[src/rtl/alu_arbiter_pkg.sv]
// Shared ALU definitions: datapath width, opcode encodings and slot FSM states.
// Imported by the shared ALU and by the two-requester arbiter around it.
package alu_arbiter_pkg;
    localparam int W = 64;

    localparam logic [3:0] OP_AND = 4'b0000;
    localparam logic [3:0] OP_OR  = 4'b0001;
    localparam logic [3:0] OP_ADD = 4'b0010;
    localparam logic [3:0] OP_SUB = 4'b0110;
    localparam logic [3:0] OP_SLT = 4'b0111;
    localparam logic [3:0] OP_NOR = 4'b1100;

    typedef enum logic {EMPTY = 1'b0, FULL = 1'b1} slot_state_t;

    function automatic logic op_legal(input logic [3:0] op);
        case (op)
            OP_AND, OP_OR, OP_ADD, OP_SUB, OP_SLT, OP_NOR: op_legal = 1'b1;
            default:                                       op_legal = 1'b0;
        endcase
    endfunction
endpackage

[src/rtl/alu_arbiter_alu.sv]
// Combinational 64-bit ALU: op[3] inverts A, op[2] negates B (invert plus carry-in),
// op[1:0] selects AND/OR/ADD/SLT. Overflow is reported for the adder path only.
module alu_arbiter_alu
    import alu_arbiter_pkg::*;
(
    input  logic [W-1:0] a,
    input  logic [W-1:0] b,
    input  logic [3:0]   op,
    output logic [W-1:0] result,
    output logic         ovf,
    output logic         zero
);
    logic [W-1:0] a_in;
    logic [W-1:0] b_in;
    logic [W:0]   sum;
    logic         add_ovf;

    always_comb begin
        a_in    = op[3] ? ~a : a;
        b_in    = op[2] ? ~b : b;
        sum     = {1'b0, a_in} + {1'b0, b_in} + {{W{1'b0}}, op[2]};
        // carry into the MSB recovered from the MSB sum bit, compared with carry-out
        add_ovf = (a_in[W-1] ^ b_in[W-1] ^ sum[W-1]) ^ sum[W];
        result  = '0;
        ovf     = 1'b0;
        case (op[1:0])
            2'b00: result = a_in & b_in;
            2'b01: result = a_in | b_in;
            2'b10: begin
                result = sum[W-1:0];
                ovf    = add_ovf;
            end
            default: result = {{(W-1){1'b0}}, sum[W-1] ^ add_ovf};
        endcase
        zero = (result == '0);
    end
endmodule

[src/rtl/alu_arbiter.sv]
// Two requesters share one ALU through a round-robin grant and a one-entry result slot.
// Handshakes: a transfer happens on a rising edge where valid and ready are both high.
module alu_arbiter
    import alu_arbiter_pkg::*;
#(
    parameter bit CHECK_OP = 1'b1
) (
    input  logic         clk,
    input  logic         rst_n,
    input  logic         req0_valid,
    output logic         req0_ready,
    input  logic [W-1:0] req0_a,
    input  logic [W-1:0] req0_b,
    input  logic [3:0]   req0_op,
    input  logic         req1_valid,
    output logic         req1_ready,
    input  logic [W-1:0] req1_a,
    input  logic [W-1:0] req1_b,
    input  logic [3:0]   req1_op,
    output logic         rsp0_valid,
    input  logic         rsp0_ready,
    output logic         rsp1_valid,
    input  logic         rsp1_ready,
    output logic [W-1:0] rsp_result,
    output logic         rsp_ovf,
    output logic         rsp_zero,
    output logic         rsp_err,
    output slot_state_t  dbg_state
);
    slot_state_t  state, state_n;
    logic         owner, owner_n;
    logic         ptr, ptr_n;
    logic [W-1:0] res_q, res_n;
    logic         ovf_q, ovf_n, zero_q, zero_n, err_q, err_n;

    logic         grant0, grant1, owner_done, slot_free, accept, sel, legal;
    logic [W-1:0] alu_a, alu_b, alu_res;
    logic [3:0]   alu_op;
    logic         alu_ovf, alu_zero;

    alu_arbiter_alu u_alu (
        .a      (alu_a),
        .b      (alu_b),
        .op     (alu_op),
        .result (alu_res),
        .ovf    (alu_ovf),
        .zero   (alu_zero)
    );

    always_comb begin
        grant0     = req0_valid && (!req1_valid || !ptr);
        grant1     = req1_valid && (!req0_valid || ptr);
        owner_done = (state == FULL) && (owner ? rsp1_ready : rsp0_ready);
        slot_free  = (state == EMPTY) || owner_done;
        req0_ready = rst_n && slot_free && grant0;
        req1_ready = rst_n && slot_free && grant1;
        accept     = req0_ready || req1_ready;
        sel        = grant1;
        alu_a      = sel ? req1_a  : req0_a;
        alu_b      = sel ? req1_b  : req0_b;
        alu_op     = sel ? req1_op : req0_op;
        legal      = !CHECK_OP || op_legal(alu_op);

        state_n = state;
        owner_n = owner;
        ptr_n   = ptr;
        res_n   = res_q;
        ovf_n   = ovf_q;
        zero_n  = zero_q;
        err_n   = err_q;
        if (accept) begin
            state_n = FULL;
            owner_n = sel;
            ptr_n   = !sel;
            // an illegal opcode is answered with a zeroed result and only the error flag
            res_n   = legal ? alu_res : '0;
            ovf_n   = legal && alu_ovf;
            zero_n  = legal && alu_zero;
            err_n   = !legal;
        end else if (owner_done) begin
            state_n = EMPTY;
            res_n   = '0;
            ovf_n   = 1'b0;
            zero_n  = 1'b0;
            err_n   = 1'b0;
        end
    end

    always_ff @(posedge clk or negedge rst_n) begin
        if (!rst_n) begin
            state  <= EMPTY;
            owner  <= 1'b0;
            ptr    <= 1'b0;
            res_q  <= '0;
            ovf_q  <= 1'b0;
            zero_q <= 1'b0;
            err_q  <= 1'b0;
        end else begin
            state  <= state_n;
            owner  <= owner_n;
            ptr    <= ptr_n;
            res_q  <= res_n;
            ovf_q  <= ovf_n;
            zero_q <= zero_n;
            err_q  <= err_n;
        end
    end

    assign rsp0_valid = (state == FULL) && !owner;
    assign rsp1_valid = (state == FULL) && owner;
    assign rsp_result = res_q;
    assign rsp_ovf    = ovf_q;
    assign rsp_zero   = zero_q;
    assign rsp_err    = err_q;
    assign dbg_state  = state;
endmodule

[config.mk]
export PLATFORM = asap7
export DESIGN_NAME = alu_arbiter
export DESIGN_NICKNAME = d
export VERILOG_FILES = /design/src/rtl/alu_arbiter_pkg.sv /design/src/rtl/alu_arbiter_alu.sv /design/src/rtl/alu_arbiter.sv
export SDC_FILE = /design/constraint.sdc
export NUM_CORES = 1
export LEC_CHECK = 0
export BUFFER_PORTS_ARGS = -buffer_cell BUFx2_ASAP7_75t_R
export CAP_MARGIN = 20
export CORE_MARGIN = 1
export CORE_UTILIZATION = 51
export CORNER = WC
export CTS_BUF_LIST = BUFx4_ASAP7_75t_R BUFx8_ASAP7_75t_R BUFx16f_ASAP7_75t_R
export DETAILED_ROUTE_END_ITERATION = 6
export PLACE_DENSITY = 0.83
export SETUP_SLACK_MARGIN = 15.0
export SYNTH_ARGS = -nofsm -noshare
export SYNTH_HDL_FRONTEND = slang
export SYNTH_SLANG_ARGS = --single-unit
[constraint.sdc]
# times in ps, capacitances in fF
create_clock -name clk -period 3340 [get_ports clk]
set_clock_uncertainty 5 [all_clocks]
set_input_delay 501 -clock clk [delete_from_list [all_inputs] [get_ports clk]]
set_output_delay 501 -clock clk [all_outputs]
set_load 1 [all_outputs]
---- Yosys cells after proc, flatten, opt, wreduce, memory -nomap -nowiden ----
Cells that the tools add are included.
storage, ports and cells
  register bits ........................... 70
  input bits .............................. 270
  output and inout port bits .............. 72
  word-level logic and storage cells ...... 67
operators by class
  add/subtract/negate cells ............... 2
  eq/ne operators ......................... 7
  multiplexer cells ....................... 17
  bitwise logic cells ..................... 9
  reduce and logical (&&, ||, !) cells .... 25
operators with widths
  kind                                                                    count
  64-bit 2-to-1 mux                                                       7
  64-bit case mux with 3 select lines                                     1
  64-bit inverter                                                         2
  64-bit by 64-bit adder with 65-bit output                               1
  65-bit by 1-bit adder with 65-bit output                                1
  64-bit bitwise AND                                                      1
  64-bit logical NOT                                                      1
  64-bit OR                                                               1
  1-bit logical AND                                                       10
  4-bit by 3-bit equality test with 1-bit output (second input constant)  2
  1-bit 2-to-1 mux                                                        8
  1-bit logical NOT                                                       6
  6-bit OR reduction                                                      1
  4-bit by 1-bit equality test with 1-bit output (second input constant)  1
  4-bit by 2-bit equality test with 1-bit output (second input constant)  1
  4-bit equality test (second input constant)                             1
  4-bit logical NOT                                                       1
  1-bit logical OR                                                        4
  4-bit 2-to-1 mux                                                        1
  1-bit XOR                                                               4
  2-bit by 1-bit equality test with 1-bit output (second input constant)  1
  2-bit equality test (second input constant)                             1
  2-bit logical NOT                                                       1
  2-bit nonzero test                                                      1
  1-bit inverter                                                          1

---- Logic depth before layout (Yosys ltp) ----
  depth after elaboration ................. 15
  mapped depth ............................ 22
  mapped depth without buffers ............ 19

---- Hierarchy ----
From an unflattened synthesis, not the netlist that was laid out.
unflattened totals
  cells, all modules ...................... 3104
  area, all modules ....................... 330.470 um^2
by module, submodules not included
  module           times used  cells an instance  area an instance (um^2)  seq. area each (um^2)
  alu_arbiter_alu  1           2382               247.233                  0.000
  alu_arbiter      1           722                83.237                   26.536

---- Worst setup path after synthesis ----
OpenSTA, ideal clock, no wires.
  kind .................................... input -> register
  start point ............................. input port req1_valid
  end point ............................... register zero_q (netlist: rsp_zero)
  setup time .............................. 33.0 ps
  data arrival time ....................... 1465.8 ps
  data required time ...................... 3302.0 ps
  setup slack ............................. 1836.2 ps
  cell stages on the path ................. 22
  path buffers ............................ 4
  cell sequence ........................... BUFx3 -> BUFx2 -> BUFx2 -> AND3x1 -> AOI21x1 -> AND2x2 -> AO21x1 -> FAx1 -> AND2x2 -> AO22x1 -> AO21x2 -> AO221x1 -> XNOR2x2 -> AOI22x1 -> AND5x1 -> AND5x1 -> AND4x1 -> AND5x1 -> AND4x1 -> AND4x1 -> AO32x1 -> BUFx3
on the way
  cells in the longest elaborated chain, start to end .. 13
  elaborated cells between the ends (all ways) .. 38
  classes of those cells .................. 2 x add/sub; 7 x eq/ne; 8 x mux; 8 x bitwise; 13 x reduce/logical
ends and longest elaborated chain
  element                                    RTL line                                      RTL
  from (decl)                                alu_arbiter.sv:15                             input logic req1_valid,
  1-bit logical AND                          alu_arbiter.sv:52                             grant1 = req1_valid && (!req0_valid || ptr);
  64-bit 2-to-1 mux (on tied branches)       alu_arbiter.sv:59, alu_arbiter.sv:60
  64-bit inverter (on tied branches)         alu_arbiter_alu.sv:19, alu_arbiter_alu.sv:20
  64-bit 2-to-1 mux (on tied branches)       alu_arbiter_alu.sv:19, alu_arbiter_alu.sv:20
  64-bit by 64-bit adder with 65-bit output  alu_arbiter_alu.sv:21                         sum = {1'b0, a_in} + {1'b0, b_in} + {{W{1'b0}}, op[2]};
  65-bit by 1-bit adder with 65-bit output   alu_arbiter_alu.sv:21
  1-bit XOR (2 in a row)                     alu_arbiter_alu.sv:23                         add_ovf = (a_in[W-1] ^ b_in[W-1] ^ sum[W-1]) ^ sum[W];
  1-bit XOR                                  alu_arbiter_alu.sv:33                         default: result = {{(W-1){1'b0}}, sum[W-1] ^ add_ovf};
  64-bit case mux with 3 select lines        alu_arbiter_alu.sv:26                         case (op[1:0])
  64-bit logical NOT                         alu_arbiter_alu.sv:35                         zero = (result == '0);
  1-bit logical AND                          alu_arbiter.sv:78                             zero_n = legal && alu_zero;
  1-bit 2-to-1 mux                           alu_arbiter.sv:71                             if (accept) begin
  to (signal assigned)                       alu_arbiter.sv:104                            zero_q <= zero_n;
  to (decl)                                  alu_arbiter.sv:34                             logic ovf_q, ovf_n, zero_q, zero_n, err_q, err_n;
Parallel ways exist; a longest one is shown, timed or not.
A chain may end at the register's enable or synchronous reset.

---- Worst setup path in the final report ----
Ends and elaborated chain as after synthesis.

==> impl_metrics.env <==
export IMPL_overflow=0
export IMPL_crit_fanout=101
export IMPL_viasPerCell=9.55
export IMPL_syn_avg_cell_area_um2=0.113
export IMPL_post_route_util=0.538
export IMPL_p_comb_frac=0.859
export IMPL_cts_buffers=9
export IMPL_synth_xor_area_share=0.133
export IMPL_drc=0
export IMPL_wl_m3_um=5280
export IMPL_grt_pass1_vias=30714
export IMPL_tightest_slew_ps=336
export IMPL_drv_cap=0
export IMPL_cts_setup_buffers=0
export IMPL_postRouteAntennaNets=0
export IMPL_die_area_um2=880
export IMPL_start_kind="input port"
export IMPL_grt_pass1_wl_um=17600
export IMPL_die_x_um=29.7
export IMPL_ioPinCount=342
export IMPL_synth_simple_area_share=0.278
export IMPL_relSlewSlack=-0.0511
export IMPL_seq_power_share=0.080
export IMPL_timing_rr_start="ptr$_DFFE_PN0P_"
export IMPL_num_rows=102
export IMPL_initial_utilization=0.514
export IMPL_holdBufCountCts=0
export IMPL_fin_cells=3870
export IMPL_synthArstFlopShare=1.00
export IMPL_failed_checks="slew limit"
export IMPL_cp_cell_sequence="BUFx8, INVx6, OR3x1, NAND2x1, BUFx5, BUFx2, XNOR2x2, XNOR2x2, OR2x2, OR2x2, NOR2x1, AND2x2, AO221x1, AO21x1, AOI221x1, AND4x1, AND4x1, AND4x1, AO32x1"
export IMPL_p_clk_frac=0.061
export IMPL_synth_seq_cells=70
export IMPL_layout_common_cells="352 x BUFx2, 294 x AO21x1, 254 x XNOR2x2"
export IMPL_drt_m2_wl_um=3910
export IMPL_cts_resized=0
export IMPL_endpoint_kind="flip-flop"
export IMPL_core_area_um2=760
export IMPL_io_buffers=341
export IMPL_synthFlopType="DFFASRHQNx1"
export IMPL_clk_path_buf_depth=2
export IMPL_fmax_mhz=558
export IMPL_crit_path_start="req1_valid"
export IMPL_worst_hold_startpoint="rsp_result[6]$_DFFE_PN0P_"
export IMPL_hold_class="flip-flop to flip-flop"
export IMPL_critPathArrivalTime_ps=1834
export IMPL_synthAdderAreaFrac=0.0288
export IMPL_internal_power_uw=197
export IMPL_finalSetupViolCount=0
export IMPL_critical_path_class="input port to flip-flop"
export IMPL_place_area_um2=405
export IMPL_gp_congestion=0.660
export IMPL_clock_latency_ps=85
export IMPL_grt_setup_unrepaired="no"
export IMPL_drt_initial_drc_count=1259
export IMPL_hpwl_um=9470
export IMPL_outcome="complete, but fails checks"
export IMPL_ir_worst_vdd_mv=0.430
export IMPL_vias=36966
export IMPL_hold_viol=0
export IMPL_cts_tree="done"
export IMPL_clk_pin_slew_worst_paths_ps=16
export IMPL_ctsHtreeMaxLevel=3
export IMPL_die_h_um=29.7
export IMPL_path_buf_inv=4
export IMPL_grt_total_usage=0.155
export IMPL_firstDrtPassIters=4
export IMPL_period_share=0.536
export IMPL_required_ps=3382
export IMPL_nNetsFinal=3880
export IMPL_slew_violations=48
export IMPL_cpMaxStageDelayCell="BUFx2"
export IMPL_p_switching_uw=195
export IMPL_synth_compound_area_share=0.405
export IMPL_clock_sinks=70
export IMPL_yosysSeqAreaShare=0.0680
export IMPL_grt_max_degree=104
export IMPL_dp_cells=3854
export IMPL_dr_wl_m4_um=2380
export IMPL_area_growth_pct=4.79
export IMPL_final_area_um2=409
export IMPL_leakage_nw=4180
export IMPL_netlist_area_um2=390
export IMPL_cp_common_cell="AND4x1"
export IMPL_swShare=0.492
export IMPL_cts_root_buf="BUFx8"
export IMPL_crit_family="simple AND/OR/NAND/NOR gates"
export IMPL_fin_tns_setup_ps=0
export IMPL_syn_inst=3455
export IMPL_ys_warn_count=1
export IMPL_synth_comb_area_leader="compound AO/OA/AOI/OAI gates"
export IMPL_period_minus_slack_ps=1792
export IMPL_drive_above_1_share=0.427
export IMPL_wl_per_cell_um=3.09
export IMPL_layout_commonest_cell="BUFx2"
export IMPL_synth_cell_types=49
export IMPL_max_stage_delay_ps=151
export IMPL_p_per_area_nw_per_um2=967
export IMPL_wl_um=12000
export IMPL_num_antenna_cells=0
## layout make-up
cell class              count  area [µm²]
clock inverters             6       0.744
multi-input cells        2855         330
flip-flops and latches     70        26.5
inverters                 223        9.83
well taps                 256        7.46
fillers                  4045         351
tie cells                  70        3.06
repair buffers            380        28.7
clock buffers              10        2.92
## power by group through the flow
stage               clock network (mW)  registers [mW]  logic [mW]
floorplan                            0          0.0302       0.288
global placement                     0          0.0318       0.331
detailed placement                   0          0.0318       0.334
CTS                             0.0244          0.0316       0.334
global route                    0.0251          0.0321       0.350
finish                          0.0242          0.0315       0.340
## stage by stage
step | setup WS (ps) | hold slack, ps | power, mW
after CTS | 1583 | 78.1 | 0.390
after detailed placement | 1498 | 78.2 | 0.365
final | 1548 | 76.6 | 0.396
after global routing | 1540 | 80.4 | 0.407
after floorplan | 1836 | 73.9 | 0.319
after global placement | 1506 | 77.4 | 0.363
## cell usage after synthesis (64+ instances only)
library cell | count | area share
AND2x2 | 163 | 0.037
AND3x1 | 203 | 0.045
AND4x1 | 130 | 0.034
AO21x1 | 297 | 0.067
AO221x1 | 112 | 0.042
AOI21x1 | 117 | 0.035
BUFx2 | 226 | 0.042
BUFx3 | 64 | 0.014
DFFASRHQNx1 | 70 | 0.068
INVx1 | 222 | 0.025
MAJx2 | 84 | 0.028
NAND2x1 | 131 | 0.029
NOR2x1 | 77 | 0.017
OA211x2 | 109 | 0.033
OA21x2 | 243 | 0.064
OAI21x1 | 105 | 0.031
OR2x2 | 119 | 0.027
OR3x1 | 135 | 0.030
OR4x1 | 127 | 0.033
XNOR2x2 | 254 | 0.10
XOR2x2 | 67 | 0.028
## per-layer routing
metal  vias up  track usage  share of wire
M1       13140            -              -
M2       19539        0.369           0.33
M3        3863        0.285           0.44
M4         418       0.0761           0.20
M5           6       0.0286          0.032
M6           0            0        0.00059
M7           -            0              0
## worst paths after layout
check                                              to  slack [ps]  cells after the start
setup / recovery                 rsp_zero$_DFFE_PN0P_        1548                     19
hold / removal              rsp_result[6]$_DFFE_PN0P_          77                      1
setup reg to reg                 rsp_zero$_DFFE_PN0P_        1925                     18
hold reg to reg             rsp_result[6]$_DFFE_PN0P_          77                      1
max in group asynchronous  rsp_result[53]$_DFFE_PN0P_        2681                      2
min in group asynchronous           owner$_DFFE_PN0P_         441                      1
## logic make-up after synthesis
kind of cell | Yosys count
fa+ha+maj | 85
flops | 70
other cells | 1
buf+inv | 529
compound gates | 1292
xor+xnor | 323
simple gates | 1155
## registers in the layout (all words and copies together), names as in the netlist
name	count
rsp_result	64
dbg_state	1
owner	1
ptr	1
rsp_err	1
rsp_ovf	1
rsp_zero	1
Power figures use the tool's default switching activity.
